`src/rtl/barrel_shifter.sv`:
```
// Logical barrel shifter, left or right, with a registered output.
// One mux stage per shift-amount bit; out is cleared by async reset.
module barrel_shifter #(
   parameter int WIDTH = 8,
   parameter int SHW   = 3
) (
   input  logic             clk,
   input  logic             rst_n,
   input  logic [WIDTH-1:0] in,
   input  logic [SHW-1:0]   shamt,
   input  logic             dir,
   output logic [WIDTH-1:0] out
);

   logic [SHW:0][WIDTH-1:0] stg;

   assign stg[0] = in;

   for (genvar k = 0; k < SHW; k++) begin : g_stage
      localparam int DIST = 1 << k;

      // stage k shifts by 2^k toward MSB or LSB when its shamt bit is set
      always_comb begin
         stg[k+1] = stg[k];
         if (shamt[k]) begin
            if (dir) stg[k+1] = stg[k] << DIST;
            else     stg[k+1] = stg[k] >> DIST;
         end
      end
   end

   // capture the shift result every edge; reset clears it immediately
   always_ff @(posedge clk or negedge rst_n) begin
      if (!rst_n) out <= '0;
      else        out <= stg[SHW];
   end

endmodule

```
`config.mk`:
```
export PLATFORM = ihp-sg13g2
export DESIGN_NAME = barrel_shifter
export DESIGN_NICKNAME = d
export VERILOG_FILES = /design/src/rtl/barrel_shifter.sv
export SDC_FILE = /design/constraint.sdc
export NUM_CORES = 1
export LEC_CHECK = 0
export BUFFER_PORTS_ARGS = -buffer_cell sg13g2_buf_2
export CORE_AREA = 20 20 83 86
export DETAILED_ROUTE_END_ITERATION = 8
export DIE_AREA = 0 0 103 106
export PLACE_DENSITY = 0.65
export SETUP_SLACK_MARGIN = 0.05
export SKIP_CTS_REPAIR_TIMING = 1
export SLEW_MARGIN = 10
export SYNTH_ARGS = -nofsm -noshare
export SYNTH_HDL_FRONTEND = slang
export SYNTH_SLANG_ARGS = --single-unit
```
`constraint.sdc`:
```
create_clock -name clk -period 0.8 [get_ports clk]
set_input_delay 0.04 -clock clk [delete_from_list [all_inputs] [get_ports clk]]
set_output_delay 0.04 -clock clk [all_outputs]
set_load 0.05 [all_outputs]
```
---- Yosys cells after proc, flatten, opt, wreduce, memory -nomap -nowiden ----
Cells that the tools add are included.
storage, ports and cells
  bits in registers ....................... 8
  bits of input ports ..................... 14
  word-level logic and storage cells ...... 7
cells by class
  multiplexer cells ....................... 6
operators with widths
  operator  count
  $mux W8   6

---- Logic depth before layout (Yosys ltp) ----
Gate-level depths: netlist of the first run.
  depth after elaboration ................. 6
  depth in mapped cells ................... 7
  depth with buffers taken out ............ 4

---- Worst setup path after synthesis of the first run ----
Ideal clock, no wire load.
  kind .................................... in2reg
  start point ............................. input port dir
  end point ............................... register out[0]
  setup time .............................. 0.122 ns
  arrival time ............................ 0.645 ns
  data required time ...................... 0.678 ns
  slack ................................... 0.033 ns
  cell stages on the path ................. 6
  buffers on the path ..................... 2
  cell sequence ........................... buf_16 -> buf_16 -> mux2_1 -> mux4_1 -> a22oi_1 -> o21ai_1
RTL lines
  element               line  text
  start, declared       11    input logic dir,
  end signal, assigned  35    else out <= stg[SHW];
  end, declared         12    output logic [WIDTH-1:0] out

==> impl_metrics.tcl, run 1 <==
set metrics [dict create \
    status "finished, final reports clean" \
    wire_per_inst_um 24.3 \
    synth_nets 87 \
    rows 16 \
    initial_core_util_pct 35.3 \
    min_period_ns 0.706 \
    finalSetupTns_ns 0 \
    nNetsFinal 120 \
    syn_inst 73 \
    fill_cells 235 \
    syn_avg_cell_area_um2 18.3 \
    cts_root_buf "buf_2" \
    drv_cap 0 \
    drtIter0Drc 34 \
    hp-class "in2reg" \
    drc 0 \
    finalCritPeriodShare_pct 88.3 \
    whs_path_depth 2 \
    hpwl_mm 2.14 \
    crit_path_max_fanout 4 \
    rsz0062_at_grt "false" \
    max_freq_mhz 1420 \
    htree_levels 1 \
    numCtsBuffers 3 \
    start_kind "input pin" \
    yosys_warnings 1 \
    slew_headroom_pct 93.1 \
    track_usage_pct 3.27 \
    cts_tree "done" \
    crit_type "in2reg" \
    dr_wl_metal4_um 0 \
    grt_max_degree 9 \
    gp_congestion 0.554 \
    clk_pin_slew_ns 0.04 \
    num_vias 627 \
    cts_buffer_depth 2 \
    powerDensity_nw_per_um2 681 \
    grt_pass1_wl_mm 3.99 \
    critPathArrivalTime_ns 0.74 \
    tapCellCount 0 \
    finalHoldViolations 0 \
    layout-drive-gt1-share_pct 28.8 \
    largest_register "out" \
    synth_area_leader_cell "dfrbpq_1" \
    io_buffer_count 21 \
    synth-seq-cells 8 \
    dieArea_um2 10900 \
    yosysMostFrequentCell "mux2_1" \
    cp.required_ns 0.83 \
    ant_nets 0 \
    core_um2 3770 \
    critPathCaptureType "flop" \
    synth_flop_cell "dfrbpq_1" \
    drt-total-wl_mm 2.52 \
    layout.cells.non_filler 104 \
    numClockSinks 8 \
    metal3_length_mm 1.26 \
    top_regs "out (8)" \
    peakVddDrop_uv 1830 \
    antenna_found_initial 0 \
    setup_viol 0 \
    die_y_um 106 \
    synth.area.top_cells "dfrbpq_1, mux2_1, mux4_1" \
    largest_register_ffs 8 \
    io_pins 22 \
    slew_violations 0 \
    netlist.area_leader.share_pct 29.4 \
    chipWidth_um 103 \
    dp.cells 101 \
    antenna_cells 0 \
    finalPower_uw 1060 \
    synthToLayoutAreaGrowth_pct 17.0 \
    whs_ns 0.0907 \
    grt_pass1_vias 676 \
    fin_util_pct 41.3 \
    tightest_slew_ns 0.174 \
    overflow 0 \
    yosys.cell_types.count 18 \
    drt_first_pass_iters 4 \
    drv_fanout 0 \
    netlist_top_cells_count "mux2_1, dfrbpq_1, nand3_1, nor2_1, o21ai_1" \
    viasPerCell 6.03 \
    syn-cell-area_um2 1330 \
    p_leak_uw 0.148 \
    wl_metal2_mm 1.26 \
    yosysSeqAreaShare_pct 29.4 \
]
==> worst paths after layout <==
check | start | to | slack [ns]
worst max-delay path | dir | out[1]$_DFF_PN0_ | 0.09
worst min-delay path | shamt[2] | out[4]$_DFF_PN0_ | 0.09
max in group asynchronous | rst_n | out[7]$_DFF_PN0_ | 0.64
min in group asynchronous | rst_n | out[0]$_DFF_PN0_ | 0.14
==> layout by cell type (no fill, tap or decap) <==
master / Yosys / final
and3_1: 1 / 1
buf_1: 0 / 8
nand3_1: 7 / 7
mux2_1: 18 / 18
buf_8: 0 / 3
a21oi_1: 4 / 4
o21ai_1: 5 / 5
nor2_1: 5 / 5
and2_1: 1 / 1
inv_1: 3 / 3
nor3_1: 1 / 1
nand2_1: 2 / 2
or3_1: 1 / 1
dfrbpq_1: 8 / 8
buf_2: 3 / 27
mux4_1: 4 / 4
a22oi_1: 3 / 3
nor2b_1: 3 / 3
==> cell families after synthesis <==
group	Yosys count	synth area share, %
simple gates	21	13.9
buf+inv	10	12.2
flops	8	29.4
mux	22	35.9
compound gates	12	8.56
==> power by group <==
group | switching (uW) | internal, uW
clock | 77.3 | 73.9
combinational | 174 | 151
sequential | 4.81 | 582
==> per-layer routing <==
| layer | track usage (%) | vias up |
|---|---|---|
| Metal1 | - | 341 |
| Metal2 | 8.14 | 284 |
| Metal3 | 5.33 | 2 |
| Metal4 | 0 | 0 |
| Metal5 | 0 | - |
==> worst max-delay path, stage by stage <==
cell and delay, ns:
buf_2 0.08, buf_2 0.10, mux2_1 0.16, mux4_1 0.21, a22oi_1 0.09, o21ai_1 0.06
==> area by class of cell <==
class / count / area (um2) / share of cell area (%)
inverter: 3 / 16.3 / 1.05
clock buffer: 3 / 27.2 / 1.74
timing repair buffer: 35 / 347 / 22.2
multi-input combinational: 55 / 778 / 49.9
sequential: 8 / 392 / 25.1
==> stage by stage <==
stage	area (um2)	setup WS, ns
final	1560	0.0940
after global routing	1560	0.0556
after CTS	1560	0.0924
after detailed placement	1530	-0.0667
after global placement	1530	-0.0509
after floorplan	1330	0.0409
No activity file was read; power rests on OpenSTA's default activity.
==> run 2: changes to the inputs <==
REMOVE_ABC_BUFFERS = 1   (was unset)
==> impl_metrics.tcl, run 2 (synthesized netlist as in run 1, its figures left out) <==
set metrics [dict create \
    largest_register "out" \
    comb_power_share_pct 31.0 \
    peakVddDrop_uv 1120 \
    drc 0 \
    htree_levels 1 \
    grt_max_degree 9 \
    ant_nets 0 \
    start_kind "input pin" \
    cts_tree "done" \
    num_vias 612 \
    crit_type "in2reg" \
    cp_cell_sequence "buf_8, buf_8, buf_2, and2_1, mux4_1, a22oi_1, o21ai_1" \
    cp.required_ns 0.83 \
    drt_first_pass_iters 4 \
    cpPeakStageDelay_ns 0.21 \
    synthToLayoutAreaGrowth_pct 18.1 \
    viasPerCell 5.77 \
    dieArea_um2 10900 \
    p_sw_share_pct 23.9 \
    core_um2 3770 \
    setup_viol 0 \
    grt_pass1_vias 695 \
    critPathCaptureType "flop" \
    wire_per_inst_um 24.9 \
    rsz0062_at_grt "false" \
    drv_cap 0 \
    path_delay_family "buffers and inverters" \
    max_freq_mhz 1430 \
    drt-total-wl_mm 2.64 \
    tightest_slew_ns 0.171 \
    track_usage_pct 3.61 \
    final_cell_mix "buf_2, mux2_1, buf_1, dfrbpq_1, nand3_1" \
    powerDensity_nw_per_um2 676 \
    antenna_cells 0 \
    finalCritPeriodShare_pct 87.5 \
    final_common_cell "buf_2" \
    critPathSlowestCell "mux4_1" \
    numCtsBuffers 3 \
    layout-drive-gt1-share_pct 28.3 \
    seqPwrFrac_pct 55.2 \
    hp-class "in2reg" \
    drv_fanout 0 \
    io_pins 22 \
    critPathArrivalTime_ns 0.73 \
    finalPower_uw 1060 \
    overflow 0 \
    clk_pin_slew_ns 0.04 \
    min_period_ns 0.700 \
    top_regs "out (8)" \
    antenna_found_initial 0 \
    nNetsFinal 122 \
    power_switching_uw 255 \
    die_y_um 106 \
    internal-power_uw 810 \
    largest_register_ffs 8 \
    initial_core_util_pct 35.3 \
    slew_violations 0 \
    numClockSinks 8 \
    io_buffer_count 21 \
    hpwl_mm 2.21 \
    finalHoldViolations 0 \
    place_ws_ns -0.118 \
    cts_buffer_depth 2 \
    crit_buf_inv 3 \
    drtIter0Drc 44 \
    grt_pass1_wl_mm 4.33 \
    p_leak_uw 0.146 \
    chipWidth_um 103 \
    p_clk_share_pct 13.8 \
    slew_headroom_pct 93.2 \
    timing.final.ws_setup_ns 0.0997 \
    cp_common_cell "buf_8" \
    status "finished, final reports clean" \
    gp_congestion 0.588 \
    cts_root_buf "buf_2" \
    rows 16 \
    crit_path_max_fanout 6 \
    tapCellCount 0 \
]
run 2: power by group through the flow:
stage                     combinational, uW  sequential [uW]  clock [uW]
after floorplan                         120              658           0
after global routing                    354              589         173
final                                   330              587         147
after CTS                               325              588         150
after global placement                  318              593           0
after detailed placement                324              594           0
run 2: routing by layer:
metal	track usage, %	routed length, um	part of all wire, %
Metal5	0	0	0
Metal4	0	0	0
Metal3	5.76	1270	48
Metal2	9.20	1370	52
run 2: layout make-up:
cell class                      count  area [um2]
Timing Repair Buffer               37         361
Inverter                            3        16.3
Fill cell                         243        2200
Clock buffer                        3        27.2
Sequential cell                     8         392
Multi-Input combinational cell     55         778
run 2: worst paths after layout:
check,cells past startpoint,to,startpoint
min in group asynchronous,1,out[0]$_DFF_PN0_,rst_n
setup / recovery,7,out[1]$_DFF_PN0_,dir
hold / removal,2,out[3]$_DFF_PN0_,shamt[2]
max in group asynchronous,1,out[3]$_DFF_PN0_,rst_n
run 2: per-stage QoR:
stage | setup TNS [ns] | util [%] | cell area [um2] | std cells | hold slack [ns]
after global routing | 0 | 41.7 | 1570 | 106 | 0.0849
after global placement | -0.299 | 40.2 | 1520 | 101 | 0.239
after CTS | 0 | 40.9 | 1540 | 104 | 0.0858
final | 0 | 41.7 | 1570 | 106 | 0.0881
after detailed placement | -0.502 | 40.2 | 1520 | 101 | 0.241
after floorplan | 0 | - | 1190 | 66 | 0.112
==> run 3: changes to the inputs <==
RECOVER_POWER = 100   (was unset)
clock period = 0.9 ns   (was 0.8 ns; I/O delays follow)
==> impl_metrics.tcl, run 3 (synthesized netlist as in run 1, its figures left out) <==
set metrics [dict create \
    max_freq_mhz 1220 \
    grt_use_metal2_pct 8.74 \
    crit_type "in2reg" \
    cts_buffer_depth 2 \
    die_y_um 106 \
    fill_cells 252 \
    whs_path_depth 2 \
    final_cell_mix "mux2_1, buf_1, buf_2, dfrbpq_1, nand3_1" \
    drc 0 \
    antenna_found_initial 0 \
    clk_pin_slew_ns 0.04 \
    setup_viol 0 \
    finalHoldViolations 0 \
    drv_fanout 0 \
    largest_register "out" \
    drv_cap 0 \
    final_common_cell "mux2_1" \
    critPathCaptureType "flop" \
    crit_path_max_fanout 4 \
    finalCritPeriodShare_pct 90.8 \
    tightest_slew_ns 0.226 \
    hp-class "in2reg" \
    hold-path-endpoint "out[3]$_DFF_PN0_" \
    finalSetupTns_ns 0 \
    htree_levels 1 \
    io_buffer_count 21 \
    viasPerCell 6.23 \
    wire_per_inst_um 26.2 \
    powerDensity_nw_per_um2 632 \
    track_usage_pct 3.46 \
    grt_max_degree 9 \
    drt_first_pass_iters 4 \
    tapCellCount 0 \
    rows 16 \
    peakVddDrop_uv 943 \
    ant_nets 0 \
    top_regs "out (8)" \
    globalRoutemetal4Util_pct 0 \
    layout-drive-gt1-share_pct 16.3 \
    drt-total-wl_mm 2.57 \
    whs_ns 0.0829 \
    grt_pass1_wl_mm 4.18 \
    hpwl_mm 2.09 \
    critPathArrivalTime_ns 0.85 \
    cts_tree "done" \
    largest_register_ffs 8 \
    layout.cells.non_filler 98 \
    synthToLayoutAreaGrowth_pct 9.66 \
    status "finished, final reports clean" \
    initial_core_util_pct 35.3 \
    metal3_usage_pct 5.56 \
    hp-start "shamt[2]" \
    num_vias 611 \
    finalPower_uw 924 \
    gp_congestion 0.586 \
    rsz0062_at_grt "false" \
    cp.required_ns 0.94 \
    numClockSinks 8 \
    min_period_ns 0.817 \
    io_pins 22 \
    start_kind "input pin" \
    chipWidth_um 103 \
    top_usage_layer "Metal2" \
    dieArea_um2 10900 \
    p_leak_uw 0.150 \
    overflow 0 \
    slew_violations 0 \
    slew_headroom_pct 91.0 \
    grt_pass1_vias 677 \
    dp.cells 95 \
    drtIter0Drc 35 \
    numCtsBuffers 3 \
    core_um2 3770 \
    cts_root_buf "buf_2" \
    antenna_cells 0 \
    nNetsFinal 114 \
]
-- run 3: changes by cell type in the layout (fill, tap and decap cells not counted) --
cell	before	now
buf_1	10	16
buf_2	27	15
buf_8	3	1
-- run 3: where the power goes --
| part | total, uW | switching, uW | internal [uW] |
|---|---|---|---|
| clock network | 136 | 70.3 | 65.7 |
| registers | 521 | 3.39 | 517 |
| logic | 268 | 154 | 113 |
-- run 3: per-stage QoR --
stage               setup slack [ns]  utilization [%]  instance area (um2)
floorplan                      0.247                -                 1190
global placement              0.0168             39.0                 1470
detailed placement           0.00916             39.0                 1470
CTS                            0.164             39.7                 1500
global route                  0.0676             38.8                 1460
finish                        0.0825             38.8                 1460
-- run 3: layout make-up --
type | count | area [um2] | share of cell area, %
multi-input combinational | 55 | 778 | 53.2
timing repair buffer | 29 | 249 | 17.0
clock buffer | 3 | 27.2 | 1.86
inverter | 3 | 16.3 | 1.12
sequential | 8 | 392 | 26.8
-- run 3: metal layers --
metal   up-vias  share of wire (%)  wire length [um]
Metal5        -                  0                 0
Metal3        6                 49              1260
Metal2      278                 50              1290
Metal1      327                  -                 -
Metal4        0               0.82                21
-- run 3: worst max-delay path by stage --
| stage | start | to | slack (ns) | cells after the start |
|---|---|---|---|---|
| 2_1_floorplan | dir | out[7]$_DFF_PN0_ | 0.25 | 4 |
| 3_3_place_gp | dir | out[1]$_DFF_PN0_ | 0.02 | 7 |
| 3_5_place_dp | dir | out[1]$_DFF_PN0_ | 0.009 | 7 |
| 4_1_cts | dir | out[1]$_DFF_PN0_ | 0.16 | 7 |
| 5_1_grt | dir | out[7]$_DFF_PN0_ | 0.07 | 6 |
| 6_report | dir | out[7]$_DFF_PN0_ | 0.08 | 6 |
-- run 3: worst max-delay path, cell delays in order --
cell     delay, ns
buf_1         0.08
buf_1         0.14
mux2_1        0.20
mux4_1        0.22
a22oi_1       0.10
o21ai_1       0.07
